### src/rtl/apa102_frame_driver.sv
// APA102 multi-strand frame driver: per-LED pixel buffers shifted out in lock-step.
// Optional macro APA102_AUTO_REFRESH_EN adds a self-timed frame request.
module apa102_frame_driver #(
    parameter int NUM_CH    = 3,
    parameter int NUM_LEDS  = 12,
    parameter int CLK_DIV   = 64,
    parameter int END_WORDS = (NUM_LEDS + 63) / 64
`ifdef APA102_AUTO_REFRESH_EN
    ,
    parameter int REFRESH_CYCLES = 2**20
`endif
) (
    input  logic clk,
    input  logic reset,
    input  logic wr_en,
    input  logic [((NUM_CH > 1) ? $clog2(NUM_CH) : 1)-1:0] wr_ch,
    input  logic [((NUM_LEDS > 1) ? $clog2(NUM_LEDS) : 1)-1:0] wr_addr,
    input  logic [28:0] wr_data,
    output logic wr_err,
    input  logic start,
    output logic busy,
    output logic done,
    output logic sck,
    output logic [NUM_CH-1:0] mosi
);

    localparam int CH_W  = (NUM_CH > 1) ? $clog2(NUM_CH) : 1;
    localparam int A_W   = (NUM_LEDS > 1) ? $clog2(NUM_LEDS) : 1;
    localparam int DIV_W = (CLK_DIV > 1) ? $clog2(CLK_DIV) : 1;
    localparam int WMAX  = (NUM_LEDS > END_WORDS) ? NUM_LEDS : END_WORDS;
    localparam int WC_W  = $clog2(WMAX + 1);

    typedef enum logic [2:0] {
        S_IDLE,
        S_START,
        S_LEDS,
        S_END,
        S_FINISH
    } state_t;

    state_t state;

    logic [28:0] pix [NUM_CH][NUM_LEDS];
    logic [30:0] sr [NUM_CH];
    logic [31:0] led_word [NUM_CH];
    logic [31:0] nxt [NUM_CH];

    logic [DIV_W-1:0] div_cnt;
    logic phase;
    logic [4:0] bit_idx;
    logic [WC_W-1:0] wcnt;
    logic [A_W-1:0] rd_addr;

    logic wr_bad;
    logic wr_ok;
    logic rd_ok;
    logic div_last;
    logic led_last;
    logic end_last;
    logic go;

    assign wr_bad = (32'(wr_ch) >= NUM_CH) ||
                    (32'(wr_addr) >= NUM_LEDS);
    assign wr_ok  = wr_en && !busy && !wr_bad;
    assign rd_ok  = 32'(rd_addr) < NUM_LEDS;

    assign div_last = div_cnt == DIV_W'(CLK_DIV - 1);
    assign led_last = wcnt == WC_W'(NUM_LEDS - 1);
    assign end_last = wcnt == WC_W'(END_WORDS - 1);

`ifdef APA102_AUTO_REFRESH_EN
    localparam int RC_W = (REFRESH_CYCLES > 1) ?
                          $clog2(REFRESH_CYCLES) : 1;

    logic [RC_W-1:0] ref_cnt;
    logic ref_hit;

    assign ref_hit = ref_cnt == RC_W'(REFRESH_CYCLES - 1);
    assign go = start || (state == S_IDLE && ref_hit);

    always_ff @(posedge clk or posedge reset) begin
        if (reset) begin
            ref_cnt <= '0;
        end else if (state == S_FINISH) begin
            ref_cnt <= '0;
        end else if (state == S_IDLE && !ref_hit) begin
            ref_cnt <= ref_cnt + RC_W'(1);
        end
    end
`else
    assign go = start;
`endif

    always_ff @(posedge clk or posedge reset) begin
        if (reset) begin
            for (int c = 0; c < NUM_CH; c++) begin
                for (int l = 0; l < NUM_LEDS; l++) begin
                    pix[c][l] <= '0;
                end
            end
            wr_err <= 1'b0;
        end else begin
            wr_err <= wr_en && (busy || wr_bad);
            if (wr_ok) begin
                pix[wr_ch][wr_addr] <= wr_data;
            end
        end
    end

    // rd_addr is advanced one word ahead, so the fetch is a plain mux
    always_comb begin
        for (int k = 0; k < NUM_CH; k++) begin
            led_word[k] = 32'hE000_0000;
            if (rd_ok) begin
                led_word[k] = {3'b111, pix[k][rd_addr]};
            end
        end
    end

    always_comb begin
        for (int k = 0; k < NUM_CH; k++) begin
            nxt[k] = 32'hFFFF_FFFF;
            if (state == S_START ||
                (state == S_LEDS && !led_last)) begin
                nxt[k] = led_word[k];
            end
        end
    end

    always_ff @(posedge clk or posedge reset) begin
        if (reset) begin
            state   <= S_IDLE;
            busy    <= 1'b0;
            done    <= 1'b0;
            sck     <= 1'b0;
            mosi    <= '0;
            div_cnt <= '0;
            phase   <= 1'b0;
            bit_idx <= '0;
            wcnt    <= '0;
            rd_addr <= '0;
            for (int k = 0; k < NUM_CH; k++) begin
                sr[k] <= '0;
            end
        end else begin
            done <= 1'b0;
            unique case (state)
                // FINISH also accepts start so held start leaves one idle cycle
                S_IDLE, S_FINISH: begin
                    sck   <= 1'b0;
                    mosi  <= '0;
                    busy  <= 1'b0;
                    state <= S_IDLE;
                    if (go) begin
                        state   <= S_START;
                        busy    <= 1'b1;
                        div_cnt <= '0;
                        phase   <= 1'b0;
                        bit_idx <= 5'd31;
                        wcnt    <= '0;
                        rd_addr <= '0;
                        for (int k = 0; k < NUM_CH; k++) begin
                            sr[k] <= '0;
                        end
                    end
                end
                default: begin
                    if (!div_last) begin
                        div_cnt <= div_cnt + DIV_W'(1);
                    end else begin
                        div_cnt <= '0;
                        phase   <= ~phase;
                        if (!phase) begin
                            sck <= 1'b1;
                        end else begin
                            sck <= 1'b0;
                            if (bit_idx != 5'd0) begin
                                bit_idx <= bit_idx - 5'd1;
                                for (int k = 0; k < NUM_CH; k++) begin
                                    mosi[k] <= sr[k][30];
                                    sr[k]   <= {sr[k][29:0], 1'b0};
                                end
                            end else begin
                                bit_idx <= 5'd31;
                                for (int k = 0; k < NUM_CH; k++) begin
                                    mosi[k] <= nxt[k][31];
                                    sr[k]   <= nxt[k][30:0];
                                end
                                unique case (state)
                                    S_START: begin
                                        state   <= S_LEDS;
                                        wcnt    <= '0;
                                        rd_addr <= rd_addr + A_W'(1);
                                    end
                                    S_LEDS: begin
                                        if (led_last) begin
                                            state <= S_END;
                                            wcnt  <= '0;
                                        end else begin
                                            wcnt    <= wcnt + WC_W'(1);
                                            rd_addr <= rd_addr + A_W'(1);
                                        end
                                    end
                                    default: begin
                                        if (end_last) begin
                                            state <= S_FINISH;
                                            busy  <= 1'b0;
                                            done  <= 1'b1;
                                            mosi  <= '0;
                                        end else begin
                                            wcnt <= wcnt + WC_W'(1);
                                        end
                                    end
                                endcase
                            end
                        end
                    end
                end
            endcase
        end
    end

endmodule
### config.mk
export PLATFORM = ihp-sg13g2
export DESIGN_NAME = apa102_frame_driver
export DESIGN_NICKNAME = d
export VERILOG_FILES = /design/src/rtl/apa102_frame_driver.sv
export SDC_FILE = /design/constraint.sdc
export NUM_CORES = 2
export LEC_CHECK = 0
export ABC_AREA = 1
export BUFFER_PORTS_ARGS = -buffer_cell sg13g2_buf_2
export CORE_AREA = 18 18 548 551
export CTS_CLUSTER_SIZE = 6
export DETAILED_ROUTE_END_ITERATION = 8
export DIE_AREA = 0 0 566 569
export GPL_TIMING_DRIVEN = 1
export PLACE_DENSITY = 0.5
export SYNTH_ARGS = -nofsm -noshare
export SYNTH_HDL_FRONTEND = slang
export SYNTH_SLANG_ARGS = --single-unit
### constraint.sdc
create_clock -name clk -period 48.4 [get_ports clk]
set_input_delay 14.52 -clock clk [delete_from_list [all_inputs] [get_ports clk]]
set_output_delay 14.52 -clock clk [all_outputs]
set_load 0.03 [all_outputs]
**Word-level counts from Yosys, hierarchy flattened**

Index checks and enable logic that the tools add are counted.

- Bitwise gates (word level): 4
- Order comparisons: 8
- Reductions and logical operators: 29
- Eq/ne operators: 11
- Mux-type cells: 80
- Add/sub/neg operators: 4

Operator list:

| kind | number |
|---|---|
| $bwmux W1044 | 1 |
| $demux W348 S2 | 1 |
| $mux W93 | 5 |
| $bmux W29 S4 | 3 |
| $mux W348 | 1 |
| $mux W29 | 10 |
| $demux W29 S4 | 1 |
| $mux W32 | 3 |
| $mux W4 | 12 |
| $mux W3 | 12 |
| $mux W5 | 5 |
| $mux W1 | 20 |
| $mux W6 | 3 |
| $pmux W4 S2 | 2 |
| $reduce_and A5 Y1 | 3 |
| $ge A5 B5 Y1 const B | 2 |
| $not A4 Y5 | 2 |
| $add A4 B1 Y4 const B | 2 |
| $add A6 B1 Y6 const B | 1 |
| $eq A6 B6 Y1 const B | 1 |
| $logic_and A1 B1 Y1 | 6 |
| $ne A3 B2 Y1 const B | 2 |
| $pmux W3 S2 | 1 |
| $reduce_and A6 Y1 | 1 |
| 27 further kinds | 36 |

- Register bits: 1167
- Input port bits: 39

**Logic depth before layout (Yosys ltp)**

- Depth in word-level cells: 12
- Mapped depth: 13
- Gate-level depth less buffers: 9

**Least setup slack after synthesis**

Ideal clock, no wire load.

- Kind: input -> register
- Start: in wr_addr[3] (netlist name)
- End: reg pix[0] (netlist name)
- Slack: 32.877 ns
- Path buffers: 5
- Arrival: 15.394 ns
- Cell stages on the path: 13
- Setup time: 0.128 ns
- Path through: nand2_2 nand2_1 a21oi_2 and2_2 nand2b_2 nor2b_1 buf_2 buf_8 nand2_2 buf_4 buf_16 buf_16 o21ai_1

- Longest elaborated chain between the ends: 8

Ends and longest elaborated chain:

| what | line | source |
|---|---|---|
| from (decl) | 17 | `input logic [((NUM_LEDS > 1) ? $clog2(NUM_LEDS) : 1)-1:0] wr_addr,` |
| $not A4 Y5 (implied by the code) | 105 | `pix[wr_ch][wr_addr] <= wr_data;` |
| $ge A5 B5 Y1 (implied by the code) or $lt A5 B1 Y1 (tied branches) | 105 |  |
| $logic_and A1 B1 Y1 (implied by the code) | 105 |  |
| $mux W29 (implied by the code) | 105 |  |
| $demux W29 S4 | 105 |  |
| $mux W348 (implied by the code) | 105 |  |
| $demux W348 S2 | 105 |  |
| $bwmux W1044 | 105 |  |
| to (signal, indexed assignment) | 105 |  |
| to (decl) | 43 | `logic [28:0] pix [NUM_CH][NUM_LEDS];` |

Parallel ways exist; a longest one is shown, timed or not.
A chain may end at the register's enable or synchronous reset.

==> results.cfg <==
[floorplan]
core-area_um2 = 280000
fp.dieH_um = 569
die-width_um = 566
n_tap_cell = 0
initial_core_util_pct = 37.9
boundaryPins = 46
rows = 140
die_area_um2 = 322000

[clocking]
clk_latency_ps = 460
cts_buffers = 244
cts_root_buf = buf_16
clock_path_buffers = 4
postCtsHoldBufs = 0
cts.sinks = 1167
cts_setup_buffers = 0
cts_tree = done
ctsResizeCount = 0
clkSlewWorstSetupHoldPaths_ps = 20
cts_htree_levels = 5

[setup_path]
required_ps = 48670
ff2ff_setup_slack_ps = 45450
crit_arrival_ps = 17010
endpoint_kind = async pin
worstPathMaxFanout = 8
ff2ff_path_depth = 14
max_stage_delay_ps = 270
critPathTopFamily = buffers and inverters
cp-startpoint = reset
reg2reg_from = rd_addr[0]$_DFFE_PP0P_
critPathBufInv = 12
cpMaxStageDelayCell = buf_1
rr_endpoint = sr[16]$_DFFE_PP0P_
crit_chain = buf_2 > inv_1 > buf_1 > buf_1 > buf_1 > buf_1 > buf_1 > buf_1 > buf_1 > buf_1 > buf_1 > buf_1
worst_path_most_repeated_cell = buf_1
critical_path_class = in2async
cp-start-kind = input port

[synthesis]
yosysSeqAreaShare_pct = 53.8
syn_area_um2 = 106000
synth_area_leaders = dfrbpq_1 54%, nand2_1 12%, o21ai_1 9.2%
synth_seq_cells = 1167
syn_nets = 6671
synth_top_cell_by_area = dfrbpq_1
synth_warnings = 1
synth_cell_type_count = 31
syn_avg_cell_area_um2 = 16.0
syn_inst = 6632
synth_top_area_share_pct = 53.8

[sta]
fin_crit_sh_pct = 34.6
setup_viol = 0
grt_setup_unrepaired = false
worst_pin_slew_ps = 531
slew_headroom_pct = 78.8
clock.fmax_ghz = 0.0597
min_period_ps = 16740
hold_ws_ps = 283
fin_skew_ps = 13.7
drv_fanout = 1
maxSlewViolCount = 0
hold_violations = 0
fin_tns_setup_ps = 0

[global_route]
antenna_found_initial = 2
grt_usage_pct = 10.3
grt_max_degree = 17
grt-ovfl-total = 0
grt_pass1_wl_um = 384000
grt_pass1_vias = 49000

[worst_hold_path]
min_path_type = reg2reg
holdPathEnd = pix[79]$_DFFE_PP0P_
hold_depth = 2
hold_start = pix[79]$_DFFE_PP0P_

[drt]
firstDrtPassIters = 5
drc_errors = 0
wl_metal4_um = 5280
wl_metal3_um = 124000
vias = 47600
wl_per_cell_um = 36.1
drt-initial-drc-count = 2341
finalWirelength_um = 264000
routed.top_layer = Metal5
ant_nets = 0
wl_metal2_um = 134000
drt-vias-per-instance = 6.52

[pwr]
cellPowerDensity_nw_per_um2 = 20.9
leakagePower_nw = 10800
ir_drop_uv = 1070

[placement]
portBuffers = 45
gp_congestion = 0.452
placed_area_um2 = 105000
hpwl_um = 199000

[layout]
layout-drive-gt1-share_pct = 4.72
fill_cells = 17400
multi_input_area_um2 = 38900
finalInstanceArea_um2 = 116000
num-nets-final = 7343
area_growth_pct = 9.26
area.sequential_um2 = 57200

[run_status]
violations = fanout limit
status = finished, violations left

[run]
cap_viol_max_count = 0
[synthesized netlist by cell type]
master / instances
o21ai_1: 1082
nand2b_1: 308
inv_2: 10
dfrbpq_1: 1167
nor3_2: 2
and2_1: 1
nand3b_1: 84
or2_1: 1
nand2_1: 1719
buf_16: 30
nand3_1: 430
xnor2_1: 3
nand2b_2: 1
nor2b_2: 1
nor2_2: 3
nor2_1: 297
a21oi_2: 3
a21oi_1: 428
buf_2: 173
nor3_1: 23
buf_1: 155
buf_8: 119
nor2b_1: 213
a22oi_1: 12
or3_1: 2
inv_4: 1
and2_2: 1
nand4_1: 1
nand2_2: 30
inv_1: 172
buf_4: 160
[layer usage]
metal   vias up  global-route usage [%]
Metal5        -                       0
Metal4        6                   0.131
Metal3      676                    17.8
Metal2    23000                    23.8
Metal1    23900                       -
[sequential cells by signal, summed over array words and instances (netlist names)]
signal / cells
pix: 1044
sr: 93
div_cnt: 6
bit_idx: 5
rd_addr: 4
wcnt: 4
mosi: 3
state: 3
busy: 1
done: 1
phase: 1
sck: 1
wr_err: 1
[cells in the final DEF (no fill, tap or decap), types with 2 or more instances in the layout]
cell type,instances
nand2_1,1719
dfrbpq_1,1167
o21ai_1,1082
buf_1,1018
nand3_1,430
a21oi_1,428
nand2b_1,308
nor2_1,297
buf_16,247
nor2b_1,213
inv_1,172
nand3b_1,84
buf_2,45
nand2_2,30
nor3_1,23
a22oi_1,12
inv_2,10
a21oi_2,3
nor2_2,3
xnor2_1,3
nor3_2,2
or3_1,2
[tightest hold or removal path: cells and delay by family, from the launching register on]
family / cells / cell delay [ps]
compound gates: 1 / 40
simple gates: 1 / 40
flops: 1 / 170
[per-stage QoR]
step	setup WS (ps)	instances	total power [mW]	util, %
6_report	31660	7307	2.43	41.5
5_1_grt	31550	7307	2.47	41.5
2_1_floorplan	14140	6632	1.41	-
3_5_place_dp	31180	7058	1.35	37.4
3_3_place_gp	31210	7058	1.35	37.4
4_1_cts	31760	7306	2.42	41.5
[area by class of cell]
type	count	area share, %
Inverter	183	0.878
Timing Repair Buffer	1063	6.71
Multi-Input combinational cell	4645	33.5
Sequential cell	1167	49.2
Clock buffer	248	9.67
Antenna cell	1	0.00469
[where the power goes]
group / internal (mW) / switching [mW] / total (mW)
combinational: 0.00519 / 0.0268 / 0.0326
clock: 0.742 / 0.339 / 1.09
sequential: 1.30 / 0.0000483 / 1.30
[worst max path at each step]
stage / cells after the start / end
after floorplan: 1 / bit_idx[0]$_DFFE_PP0P_
after global placement: 12 / wcnt[2]$_DFFE_PP0P_
after detailed placement: 12 / wcnt[2]$_DFFE_PP0P_
after CTS: 12 / wcnt[2]$_DFFE_PP0P_
after global routing: 12 / wcnt[2]$_DFFE_PP0P_
final: 12 / wcnt[2]$_DFFE_PP0P_
[cells by family (layout without fill, tap and decap cells)]
kind of cell | after synthesis | after routing | synth area share (%)
simple gates | 3117 | 3117 | 23.5
other cells | 0 | 1 | 0
compound gates | 1525 | 1525 | 13.0
buf+inv | 820 | 1494 | 9.60
flops | 1167 | 1167 | 53.8
xor+xnor | 3 | 3 | 0.0410
(Power assumes the default switching activity.)
